`src/rtl/ether_tx_if.sv`:
```
// rtl/ether_tx_if.sv - payload/header input stream and framed output stream of ether_tx
interface ether_tx_if;
   logic [111:0] hdr_data;
   logic [511:0] send_data;
   logic         send_valid;
   logic         send_sop;
   logic         send_eop;
   logic [7:0]   send_mty;
   logic         send_ready;
   logic [511:0] out_data;
   logic         out_valid;
   logic         out_sop;
   logic         out_eop;
   logic [7:0]   out_mty;
   logic         out_ready;

   modport master (
      output hdr_data, send_data, send_valid, send_sop, send_eop, send_mty, out_ready,
      input  send_ready, out_data, out_valid, out_sop, out_eop, out_mty
   );

   modport slave (
      input  hdr_data, send_data, send_valid, send_sop, send_eop, send_mty, out_ready,
      output send_ready, out_data, out_valid, out_sop, out_eop, out_mty
   );
endinterface

```
`src/rtl/ether_tx.sv`:
```
// rtl/ether_tx.sv - Ethernet TX framer: prepends a 14-byte header and realigns payload by 14 bytes
module ether_tx #(
   parameter bit          SWAP_MAC   = 1'b1,
   parameter logic [15:0] ETHER_TYPE = 16'h6000
) (
   input  logic        clk,
   input  logic        reset_n,
   ether_tx_if.slave   bus,
   output logic [15:0] frame_count,
   output logic [15:0] drop_count
);

   localparam logic [1:0] IDLE  = 2'd0;
   localparam logic [1:0] BODY  = 2'd1;
   localparam logic [1:0] FLUSH = 2'd2;

   logic [1:0]   state;
   logic [111:0] carry;
   logic [7:0]   carry_mty;
   logic [511:0] out_data_q;
   logic         out_valid_q;
   logic         out_sop_q;
   logic         out_eop_q;
   logic [7:0]   out_mty_q;
   logic         load;
   logic         send_ready;
   logic         in_fire;
   logic         out_fire;
   logic [111:0] hdr_out;

   assign load       = !out_valid_q || bus.out_ready;
   assign send_ready = load && (state != FLUSH);
   assign in_fire    = bus.send_valid && send_ready;
   assign out_fire   = out_valid_q && bus.out_ready;

   assign hdr_out = SWAP_MAC ? {bus.hdr_data[63:16], bus.hdr_data[111:64], ETHER_TYPE}
                             : {bus.hdr_data[111:16], ETHER_TYPE};

   assign bus.send_ready = send_ready;
   assign bus.out_data   = out_data_q;
   assign bus.out_valid  = out_valid_q;
   assign bus.out_sop    = out_sop_q;
   assign bus.out_eop    = out_eop_q;
   assign bus.out_mty    = out_mty_q;

   always_ff @(posedge clk or negedge reset_n) begin
      if (!reset_n) begin
         state       <= IDLE;
         carry       <= '0;
         carry_mty   <= '0;
         out_data_q  <= '0;
         out_valid_q <= 1'b0;
         out_sop_q   <= 1'b0;
         out_eop_q   <= 1'b0;
         out_mty_q   <= '0;
         frame_count <= '0;
         drop_count  <= '0;
      end else begin
         // A consumed beat drops valid unless a new beat loads below on the same edge.
         if (out_fire)
            out_valid_q <= 1'b0;
         if (out_fire && out_eop_q)
            frame_count <= frame_count + 16'd1;

         case (state)
            IDLE, BODY: begin
               if (in_fire) begin
                  if (state == IDLE && !bus.send_sop) begin
                     if (drop_count != 16'hFFFF)
                        drop_count <= drop_count + 16'd1;
                  end else begin
                     out_data_q  <= {(state == IDLE) ? hdr_out : carry, bus.send_data[511:112]};
                     out_sop_q   <= (state == IDLE);
                     out_valid_q <= 1'b1;
                     carry       <= bus.send_data[111:0];
                     if (!bus.send_eop) begin
                        out_eop_q <= 1'b0;
                        out_mty_q <= '0;
                        state     <= BODY;
                     end else if (bus.send_mty >= 8'd14) begin
                        out_eop_q <= 1'b1;
                        out_mty_q <= bus.send_mty - 8'd14;
                        state     <= IDLE;
                     end else begin
                        // Tail bytes do not fit: the 14 carried bytes go out in a FLUSH beat.
                        out_eop_q <= 1'b0;
                        out_mty_q <= '0;
                        carry_mty <= bus.send_mty + 8'd50;
                        state     <= FLUSH;
                     end
                  end
               end
            end
            FLUSH: begin
               if (load) begin
                  out_data_q  <= {carry, 400'd0};
                  out_sop_q   <= 1'b0;
                  out_eop_q   <= 1'b1;
                  out_mty_q   <= carry_mty;
                  out_valid_q <= 1'b1;
                  state       <= IDLE;
               end
            end
            default: state <= IDLE;
         endcase
      end
   end

endmodule

```
`src/flat_wrapper.sv`:
```
// flat-port wrapper written by rule: the top's interface ports become plain ports
module ether_tx_flat 
#(
   parameter bit          SWAP_MAC   = 1'b1,
   parameter logic [15:0] ETHER_TYPE = 16'h6000
)
  (clk, reset_n, frame_count, drop_count, bus_hdr_data, bus_send_data, bus_send_valid, bus_send_sop, bus_send_eop, bus_send_mty, bus_out_ready, bus_send_ready, bus_out_data, bus_out_valid, bus_out_sop, bus_out_eop, bus_out_mty);
  ether_tx_if bus_i ();
  input  logic clk;
  input  logic reset_n;
  output logic [15:0] frame_count;
  output logic [15:0] drop_count;
  input wire logic [$bits(bus_i.hdr_data)-1:0] bus_hdr_data;
  input wire logic [$bits(bus_i.send_data)-1:0] bus_send_data;
  input wire logic [$bits(bus_i.send_valid)-1:0] bus_send_valid;
  input wire logic [$bits(bus_i.send_sop)-1:0] bus_send_sop;
  input wire logic [$bits(bus_i.send_eop)-1:0] bus_send_eop;
  input wire logic [$bits(bus_i.send_mty)-1:0] bus_send_mty;
  input wire logic [$bits(bus_i.out_ready)-1:0] bus_out_ready;
  output wire logic [$bits(bus_i.send_ready)-1:0] bus_send_ready;
  output wire logic [$bits(bus_i.out_data)-1:0] bus_out_data;
  output wire logic [$bits(bus_i.out_valid)-1:0] bus_out_valid;
  output wire logic [$bits(bus_i.out_sop)-1:0] bus_out_sop;
  output wire logic [$bits(bus_i.out_eop)-1:0] bus_out_eop;
  output wire logic [$bits(bus_i.out_mty)-1:0] bus_out_mty;
  assign bus_i.hdr_data = bus_hdr_data;
  assign bus_i.send_data = bus_send_data;
  assign bus_i.send_valid = bus_send_valid;
  assign bus_i.send_sop = bus_send_sop;
  assign bus_i.send_eop = bus_send_eop;
  assign bus_i.send_mty = bus_send_mty;
  assign bus_i.out_ready = bus_out_ready;
  assign bus_send_ready = bus_i.send_ready;
  assign bus_out_data = bus_i.out_data;
  assign bus_out_valid = bus_i.out_valid;
  assign bus_out_sop = bus_i.out_sop;
  assign bus_out_eop = bus_i.out_eop;
  assign bus_out_mty = bus_i.out_mty;
  ether_tx #(.SWAP_MAC(SWAP_MAC), .ETHER_TYPE(ETHER_TYPE)) u_core (.clk(clk), .reset_n(reset_n), .bus(bus_i), .frame_count(frame_count), .drop_count(drop_count));
endmodule
```
`config.mk`:
```
export PLATFORM = asap7
export DESIGN_NAME = ether_tx_flat
export DESIGN_NICKNAME = d
export VERILOG_FILES = /design/src/rtl/ether_tx_if.sv /design/src/rtl/ether_tx.sv /design/src/flat_wrapper.sv
export SDC_FILE = /design/constraint.sdc
export NUM_CORES = 1
export LEC_CHECK = 0
export ABC_CLOCK_PERIOD_IN_PS = 270
export BUFFER_PORTS_ARGS = -buffer_cell BUFx2_ASAP7_75t_R
export CORE_AREA = 0.5 0.5 40.1 40.3
export CORNER = TC
export CTS_BUF_LIST = BUFx8_ASAP7_75t_R BUFx16f_ASAP7_75t_R
export DETAILED_ROUTE_END_ITERATION = 16
export DIE_AREA = 0 0 40.6 40.8
export PLACE_DENSITY_LB_ADDON = 0.08
export SETUP_SLACK_MARGIN = 30.0
export SYNTH_ARGS = -nofsm -noshare
export SYNTH_HDL_FRONTEND = slang
export SYNTH_SLANG_ARGS = --single-unit
```
`constraint.sdc`:
```
# times in ps, capacitances in fF
create_clock -name clk -period 270 [get_ports clk]
set_input_delay 54 -clock clk [delete_from_list [all_inputs] [get_ports clk]]
set_output_delay 54 -clock clk [all_outputs]
set_load 3 [all_outputs]
```
==> results.cfg, run 1 <==
[routing]
wl_m4_mm = 1.85
ant_nets = 0
first_iter_violations = 707
route.m3.wl_mm = 7.18
wl_per_cell_microns = 2.54
vias_per_cell = 6.27
wirelength_mm = 15.9
post-route-drc-count = 0
drt_first_pass_iters = 4
vias = 39400
m2_length_mm = 6.06

[cts]
cts-htree-levels = 2
clockBufferDepth = 3
cts.clk_slew.worst_paths_ps = 20
numCtsBuffers = 41
clk_latency_ps = 98
cts_sinks = 677
cts-root-buf = BUFx8
cts_tree = done

[final_layout]
antenna-diode-count = 0
ff_latch_area_sq_um = 257
drive_above_1_share_pct = 53.6
final_util_pct = 44.2
design_area_sq_um = 693
nFillCells = 8429
fin_cells = 6274
finish.net_count = 6518
syn_to_final_growth_pct = 64.9
multi_input_area_sq_um = 134

[job]
maxCapViolCount = 0

[timing]
slew_viol_final = 0
setup_viol_count_final = 696
fin_crit_sh_pct = 118
grt_setup_unrepaired = true
finalHoldViolations = 0
worst_slack_ps = -49.2
worstMarginPinSlew_ps = 201
finalCriticalPeriod_ps = 319
skew_ps = 9.56
relSlewSlack_pct = 37.3
fmax_mhz = 3130

[global_routing]
grt_pass1_vias = 33900
grt_pass1_wl_mm = 21.8
grtUsageTotal_pct = 10.8
grt_max_degree = 64
gr-total-overflow = 0

[yosys]
synth_top_area_share_pct = 61.0
yosys.area_share.xor_xnor_pct = 0.964
synth_cell_types = 31
syn-cell-area_sq_um = 420
synth-simple-area-share_pct = 7.73
synth-compound-area-share_pct = 21.3
yosys_register_bits = 677
synth_comb_area_leader = compound AO/OA/AOI/OAI gates
syn_inst = 2577
seq_area_frac_synth_pct = 61.0
synth_area_leader_cell = DFFASRHQNx1
synthAdderAreaFrac_pct = 0
synth_warnings = 1
yosys-top-cells-area = DFFASRHQNx1 (61%), AO22x1 (11%), INVx1 (5.9%)
avgSynthCellArea_sq_um = 0.163

[floorplanning]
die_w_microns = 40.6
die-height_microns = 40.8
num_rows = 147
boundaryPins = 1194
fp.dieArea_sq_um = 1660
start_util_pct = 26.8
core_sq_um = 1570

[power]
sw_frac_of_total_pct = 36.1
p_comb_share_pct = 40.9
power.internal_uw = 6730
p_per_area_nw_per_um2 = 15200
pwr-share-clk_pct = 21.0
p_sw_uw = 3810
power.leakage_uw = 0.490
vdd_drop_max_v = 0.00523
p_total_uw = 10500
p_seq_share_pct = 38.0

[worst_setup_path]
end_kind = register
start_kind = register
cp_max_fo = 38
reg2reg_from = u_core.state[1]
reg2reg_depth = 8
regToRegSetupSlack_ps = -49
crit_end = u_core.bus.out_data[354]
arrival_ps = 397
path_class = reg2reg
required_ps = 348
crit_path_start = u_core.state[1]
rr_endpoint = u_core.bus.out_data[354]

[placed_design]
place_congestion = 0.597
postPlaceCellArea_sq_um = 561
hpwl_mm = 11.5
port_buffers = 1177
dp_slack_ps = -37.2
place_inst = 4795

[outcome]
violations = negative setup slack
outcome = complete, but fails checks

[min_path]
hp-class = in2reg
[state kept, by name (all words and copies together) (netlist names)]
register and cells:
u_core.bus.out_data 512, u_core.bus.out_eop 1, u_core.bus.out_mty 8, u_core.bus.out_sop 1, u_core.bus.out_valid 1, u_core.carry 112
u_core.carry_mty 8, u_core.drop_count 16, u_core.frame_count 16, u_core.state 2
[critical path, cell delays in order, from the launching register on]
cell	delay (ps)
DFFASRHQNx1	61
BUFx3	25
OA211x2	36
BUFx3	20
OAI21x1	22
BUFx12	34
BUFx6f	21
BUFx10	34
AO22x1	30
[routing by layer]
metal / up-vias / track usage, % / share of wire [%]
M1: 14300 / - / -
M2: 21900 / 24.7 / 38
M3: 2463 / 19.7 / 45
M4: 711 / 5.59 / 12
M5: 4 / 3.83 / 5.3
M6: 4 / 0.0678 / 0.063
M7: - / 0 / 0
[stage by stage]
stage               hold WS [ps]  setup TNS, ps
floorplan                   32.8          -2332
global placement            55.5         -12206
detailed placement          54.7         -13314
CTS                        -19.4         -21289
global route              -0.215         -29075
finish                      6.83         -21010
[placed cells by master (no fill, tap or decap), types with 5 or more instances in the layout]
cell type / count
BUFx2: 2475
DFFASRHQNx1: 677
TIEHIx1: 677
INVx1: 562
AO22x1: 272
AO21x1: 180
BUFx3: 123
NOR2x2: 110
AOI21x1: 106
OA211x2: 104
NAND2x1: 103
BUFx6f: 87
AND3x1: 69
AO22x2: 65
BUFx12f: 43
BUFx16f: 42
OR3x1: 29
OAI21x1: 20
XNOR2x2: 20
BUFx8: 20
OA21x2: 15
NOR2x1: 14
OR4x1: 10
INVx2: 9
INVx3: 8
AND2x2: 7
BUFx4f: 7
BUFx10: 6
AO221x1: 5
[worst min-delay path by stage]
| stage | startpoint | cells after the start | slack (ps) | end |
|---|---|---|---|---|
| 5_1_grt | bus_send_data[260] | 4 | -0.2 | u_core.bus.out_data[148] |
| 4_1_cts | bus_send_data[125] | 3 | -19 | u_core.bus.out_data[13] |
| 3_5_place_dp | u_core.carry_mty[5] | 1 | 55 | u_core.carry_mty[5] |
| 3_3_place_gp | u_core.carry_mty[4] | 1 | 55 | u_core.carry_mty[4] |
| 6_report | bus_send_data[217] | 4 | 7 | u_core.bus.out_data[105] |
| 2_1_floorplan | reset_n | 0 | 33 | u_core.bus.out_data[0] |
[synth_stat cells]
library cell	instances
XOR2x2	2
AOI21x1	106
NAND2x1	105
OA211x2	104
AND3x1	70
OAI21x1	20
OA21x2	15
AO22x1	337
DFFASRHQNx1	677
AO21x1	180
AND5x1	1
INVx1	566
INVx2	1
AO211x2	1
XNOR2x1	3
BUFx2	166
NOR2x1	124
OA221x2	1
OR4x2	1
AO221x1	5
OR2x2	3
OR5x1	5
AND2x2	10
OR3x1	29
BUFx3	7
OR4x1	10
TIEHIx1	1
AND4x1	2
XNOR2x2	20
NOR3x1	4
OA22x2	1
[what timing repair did]
action | in CTS | in global routing
hold buffers | 982 | 324
gates resized for setup | 92 | 171
endpoints found under the setup margin | 1229 | 1230
gates cloned | 8 | 31
endpoints found under the hold margin | 647 | 323
setup buffers | 31 | 34
pin swaps | 8 | 21
[final cells by class]
class,count,share of cell area (%)
sequential,677,37.0
multi-input combinational,1159,19.3
tie,677,4.27
inverter,567,3.61
clock buffer,51,2.04
clock inverter,18,0.246
tap,368,1.55
timing repair buffer,2757,31.9
[power groups by stage]
stage	logic [uW]	clock network (uW)	registers, uW
floorplan	2320	0	4050
global placement	3680	0	4070
detailed placement	3680	0	4070
CTS	4070	2260	4020
global route	4520	2340	4050
finish	4310	2220	4010
[logic make-up after synthesis]
group	after synthesis
DFF	677
buffers and inverters	740
AOI/OAI and AO/OA	770
xor gates and xnor gates	25
and+or+nand+nor	364
other	1
Power figures use the tool's default switching activity.
==> run 2: changes to the inputs <==
--- a/config.mk
+++ b/config.mk
@@ -7,13 +7,15 @@
 export LEC_CHECK = 0
 export ABC_CLOCK_PERIOD_IN_PS = 270
 export BUFFER_PORTS_ARGS = -buffer_cell BUFx2_ASAP7_75t_R
-export CORE_AREA = 0.5 0.5 40.1 40.3
+export CORE_AREA = 1 1 39.4 39.6
 export CORNER = TC
 export CTS_BUF_LIST = BUFx8_ASAP7_75t_R BUFx16f_ASAP7_75t_R
 export DETAILED_ROUTE_END_ITERATION = 16
-export DIE_AREA = 0 0 40.6 40.8
+export DIE_AREA = 0 0 40.4 40.6
 export PLACE_DENSITY_LB_ADDON = 0.08
 export SETUP_SLACK_MARGIN = 30.0
+export SKIP_LAST_GASP = 1
+export SLEW_MARGIN = 20
 export SYNTH_ARGS = -nofsm -noshare
 export SYNTH_HDL_FRONTEND = slang
 export SYNTH_SLANG_ARGS = --single-unit
==> run 2 against run 1 <==
Register-to-register slack lost 5 ps. Non-clock buffer count increased by 190. Critical path type unchanged. Clock power grew 5%. Via count is 4.5% higher. Global-route usage up 0.76 points. The flow still finishes with violations (negative setup slack). Final cell count grew 2.9%. Worst hold slack better by 0.097 ps. Design area grew 3.0%. Worst setup slack lost 4.8 ps. Die area decreased by 0.98%.
==> results.cfg, run 2 (synthesized netlist as in run 1, its figures left out) <==
[routing]
vias = 41100
first_iter_violations = 808
drt_first_pass_iters = 4
post-route-drc-count = 0
ant_nets = 0
wirelength_mm = 17.0
vias_per_cell = 6.37
wl_per_cell_microns = 2.63

[floorplanning]
fp.dieArea_sq_um = 1640
boundaryPins = 1194
start_util_pct = 28.6
die_w_microns = 40.4
core_sq_um = 1470
die-height_microns = 40.6
num_rows = 142

[worst_setup_path]
path_class = reg2reg
cp_max_fo = 8
reg2reg_from = u_core.state[1]
rr_endpoint = u_core.bus.out_data[120]
reg2reg_depth = 8
arrival_ps = 401
end_kind = register
start_kind = register
regToRegSetupSlack_ps = -54
required_ps = 347

[timing]
tns_ps = -23615
fin_crit_sh_pct = 120
finalHoldViolations = 0
worst_slack_ps = -54.0
skew_ps = 10.1
setup_viol_count_final = 686
finalCriticalPeriod_ps = 324
relSlewSlack_pct = 27.9
fmax_mhz = 3090
grt_setup_unrepaired = true
slew_viol_final = 0
worstMarginPinSlew_ps = 231

[final_layout]
syn_to_final_growth_pct = 69.8
final_common_cell = BUFx2
drive_above_1_share_pct = 56.0
final_util_pct = 48.6
fin_cells = 6459
antenna-diode-count = 0
finish.net_count = 6709
largest_reg_flops = 512
most-common-layout-cells = BUFx2 (2,609), DFFASRHQNx1 (677), TIEHIx1 (677)

[cts]
cts.clk_slew.worst_paths_ps = 16
cts-htree-levels = 2
clockBufferDepth = 3
cts-root-buf = BUFx8
cts_sinks = 677
cts_tree = done
numCtsBuffers = 42
clk_latency_ps = 101

[outcome]
violations = negative setup slack
outcome = complete, but fails checks

[power]
p_per_area_nw_per_um2 = 15200
power.leakage_uw = 0.521
vdd_drop_max_v = 0.00670

[global_routing]
grt_max_degree = 70
gr-total-overflow = 0
grtUsageTotal_pct = 11.6
grt_pass1_wl_mm = 23.0
grt_pass1_vias = 34700

[placed_design]
place_inst = 4785
port_buffers = 1177
place_congestion = 0.588
hpwl_mm = 12.2

[min_path]
hp-class = in2reg
min_to = u_core.bus.out_data[267]
hp-start = bus_send_data[379]
min_delay_path_depth = 4

[job]
maxCapViolCount = 0
-- run 2: layout make-up --
type / instances / area [sq um]
fillers: 7938 / 756
flip-flops and latches: 677 / 257
inverters: 567 / 25.2
clock buffers: 54 / 15.3
tie cells: 677 / 29.6
multi-input cells: 1159 / 134
clock inverters: 22 / 1.57
well taps: 356 / 10.4
repair buffers: 2947 / 241
-- run 2: timing repair --
action	CTS	global route
pin swaps	24	30
gates cloned	35	25
hold endpoints to repair	665	456
setup endpoints to repair	1227	1229
setup buffers	61	25
hold buffers	993	459
resized for setup	244	186
-- run 2: worst max-delay path by stage --
| stage | startpoint | end | slack [ps] | cells past startpoint |
|---|---|---|---|---|
| detailed placement | bus_send_valid | u_core.bus.out_data[107] | -42 | 7 |
| global placement | bus_send_valid | u_core.bus.out_data[266] | -40 | 6 |
| floorplan | u_core.drop_count[2] | u_core.drop_count[13] | -29 | 5 |
| CTS | u_core.bus.out_valid | bus_send_ready | -53 | 4 |
| global route | u_core.state[1] | u_core.bus.out_data[161] | -66 | 8 |
| finish | u_core.state[1] | u_core.bus.out_data[120] | -54 | 8 |
-- run 2: stage by stage --
stage | area [sq um] | hold slack [ps] | worst slack [ps] | power, uW
4_1_cts | 668 | -21.3 | -52.8 | 10700
3_5_place_dp | 560 | 55.1 | -41.6 | 7790
6_report | 714 | 6.93 | -54.0 | 10900
5_1_grt | 714 | -0.788 | -65.6 | 11200
2_1_floorplan | 466 | 32.8 | -29.3 | 6370
3_3_place_gp | 560 | 55.4 | -39.9 | 7780
-- run 2: metal layers --
layer	part of all wire [%]	vias up	wire length (microns)	global-route usage, %
M1	-	14700	-	-
M2	36	22700	6060	25.3
M3	46	2905	7740	21.9
M4	13	785	2170	5.98
M5	5.7	10	971	4.31
M6	0.094	6	16	0.110
M7	0	-	0	0
-- run 2: power by group --
part,total [uW],leakage [uW],internal (uW),switching [uW]
registers,4010,0.117,3610,404
clock network,2320,0.0251,1210,1110
logic,4540,0.379,2150,2390
-- run 2: worst max-delay path, cell delays in order, from the launching register on --
cell	delay, ps
DFFASRHQNx1	62
BUFx3	26
OA211x2	39
BUFx3	20
OAI21x1	31
BUFx6f	32
BUFx12f	25
BUFx4	29
AO22x1	25
==> run 3: changes to the inputs <==
--- a/config.mk
+++ b/config.mk
@@ -5,13 +5,13 @@
 export SDC_FILE = /design/constraint.sdc
 export NUM_CORES = 1
 export LEC_CHECK = 0
-export ABC_CLOCK_PERIOD_IN_PS = 270
+export ABC_CLOCK_PERIOD_IN_PS = 340
 export BUFFER_PORTS_ARGS = -buffer_cell BUFx2_ASAP7_75t_R
-export CORE_AREA = 1 1 39.4 39.6
+export CORE_AREA = 1 1 39.7 39.9
 export CORNER = TC
 export CTS_BUF_LIST = BUFx8_ASAP7_75t_R BUFx16f_ASAP7_75t_R
 export DETAILED_ROUTE_END_ITERATION = 16
-export DIE_AREA = 0 0 40.4 40.6
+export DIE_AREA = 0 0 40.7 40.9
 export PLACE_DENSITY_LB_ADDON = 0.08
 export SETUP_SLACK_MARGIN = 30.0
 export SKIP_LAST_GASP = 1
==> constraint.sdc (replaced) <==
# times in ps, capacitances in fF
create_clock -name clk -period 340 [get_ports clk]
set_input_delay 68 -clock clk [delete_from_list [all_inputs] [get_ports clk]]
set_output_delay 68 -clock clk [all_outputs]
set_load 3 [all_outputs]
==> run 3 against run 2 <==
The run now ends clean. Sequential power fell by 21%. First-iteration DRC count shrank 14%. Final cell count decreased by 8.6%. Register-to-register slack better by 68 ps. Worst hold slack improved by 2.9 ps. Sequential share of layout area up 3.4 points. Total power shrank 25%. Via count is 8.2% lower. Flip-flop and latch count stayed put. Largest cell class unchanged. Largest power group is now registers.
==> results.cfg, run 3 (synthesized netlist as in run 1, its figures left out) <==
[routing]
vias = 37800
first_iter_violations = 692
wirelength_mm = 15.9
vias_per_cell = 6.40
post-route-drc-count = 0
ant_nets = 0
drt_first_pass_iters = 4
wl_per_cell_microns = 2.70

[power]
p_total_uw = 8140
p_per_area_nw_per_um2 = 12500
vdd_drop_max_v = 0.00634
power.leakage_uw = 0.443

[cts]
cts_sinks = 677
cts-htree-levels = 2
cts.clk_slew.worst_paths_ps = 16
numCtsBuffers = 42
cts_tree = done
clockBufferDepth = 3
clk_latency_ps = 101
cts-root-buf = BUFx8

[job]
maxCapViolCount = 0

[floorplanning]
die-height_microns = 40.9
boundaryPins = 1194
die_w_microns = 40.7
fp.dieArea_sq_um = 1660
core_sq_um = 1490
num_rows = 143
start_util_pct = 28.2

[timing]
worst_slack_ps = 14.5
fmax_mhz = 3070
slew_viol_final = 0
finalHoldViolations = 0
fin_crit_sh_pct = 95.7
relSlewSlack_pct = 42.1
finalCriticalPeriod_ps = 326
tns_ps = 0
grt_setup_unrepaired = true
setup_viol_count_final = 0
skew_ps = 11.0
worstMarginPinSlew_ps = 185

[placed_design]
port_buffers = 1177
hpwl_mm = 11.7
dp_slack_ps = 9.30
place_congestion = 0.590

[worst_setup_path]
critPathMaxStageDelay_ps = 63
arrival_ps = 406
cp_max_fo = 59
cp_slowest_cell = DFFASRHQNx1
start_kind = register
end_kind = register
path_delay_family = compound AO/OA/AOI/OAI gates
path_class = reg2reg
crit_chain = BUFx3 > OA21x2 > OA211x2 > BUFx6f > NOR2x1 > AO21x1
required_ps = 421
critPathBufInv = 2

[final_layout]
most-common-layout-cells = BUFx2 (2,197), DFFASRHQNx1 (677), TIEHIx1 (677)
final_util_pct = 43.7
largest_reg_flops = 512
syn_to_final_growth_pct = 55.2
antenna-diode-count = 0
final_common_cell = BUFx2
drive_above_1_share_pct = 47.5
finish.net_count = 6153

[min_path]
hp-class = in2reg

[outcome]
outcome = finished, final reports clean

[global_routing]
grt_pass1_wl_mm = 21.9
grt_pass1_vias = 33600
grtUsageTotal_pct = 10.9
grt_max_degree = 150
gr-total-overflow = 0
run 3: cell count changes in the layout (fill, tap and decap cells not counted), moves of 11 or more:
cell / before / now
BUFx2: 2609 / 2197
NOR2x1: 14 / 124
NOR2x2: 110 / 0
AO22x1: 224 / 324
AO22x2: 113 / 13
BUFx3: 141 / 91
BUFx6f: 95 / 48
BUFx12f: 77 / 35
INVx1: 557 / 575
INVx3: 13 / 2
run 3: layout make-up:
cell class / count / area, sq um
fillers: 8270 / 840
flip-flops and latches: 677 / 257
repair buffers: 2391 / 188
multi-input cells: 1159 / 127
tie cells: 677 / 29.6
inverters: 567 / 24.9
clock buffers: 53 / 15.1
well taps: 358 / 10.4
clock inverters: 20 / 1.21
run 3: tightest hold or removal path: stages:
cell     delay, ps
BUFx2           15
NAND2x1         10
OA211x2         23
AOI21x1          8
run 3: where the power goes:
part / switching, uW / total [uW] / leakage [uW] / internal [uW]
sequential: 296 / 3160 / 0.117 / 2860
clock: 871 / 1820 / 0.0247 / 949
combinational: 1760 / 3160 / 0.301 / 1390
total: 2930 / 8140 / 0.443 / 5210
run 3: stage by stage:
| step | instances | instance area (sq um) | hold WS (ps) |
|---|---|---|---|
| final | 5902 | 653 | 9.84 |
| after detailed placement | 4714 | 546 | 54.8 |
| after global placement | 4714 | 546 | 54.9 |
| after CTS | 5781 | 637 | -5.28 |
| after global routing | 5902 | 653 | 0.0633 |
| after floorplan | 3253 | 450 | 46.8 |
run 3: final timing paths:
path / to / from / slack [ps] / cells after the start
max: u_core.carry[29] / u_core.bus.out_valid / 14 / 6
min: u_core.bus.out_data[431] / bus_hdr_data[79] / 10 / 4
max reg2reg: u_core.carry[29] / u_core.bus.out_valid / 14 / 6
min reg2reg: u_core.carry_mty[5] / u_core.carry_mty[5] / 55 / 1
max in group asynchronous: u_core.carry[57] / reset_n / 211 / 4
min in group asynchronous: u_core.bus.out_data[45] / reset_n / 14 / 3
run 3: routing by layer:
layer | vias to the layer above | GRT usage [%] | wire length, microns
M7 | - | 0 | 0
M6 | 0 | 0 | 0
M5 | 0 | 4.00 | 1070
M4 | 781 | 6.44 | 2090
M3 | 2538 | 20.2 | 7020
M2 | 20800 | 23.3 | 5760
M1 | 13600 | - | -
run 3: timing repair:
item | 4_1_cts | 5_1_grt
pin swaps | 10 | 54
setup endpoints to repair | 139 | 610
hold endpoints to repair | 618 | 61
gates resized for setup | 29 | 108
gates cloned | 3 | 20
hold buffers | 964 | 60
setup buffers | 27 | 41
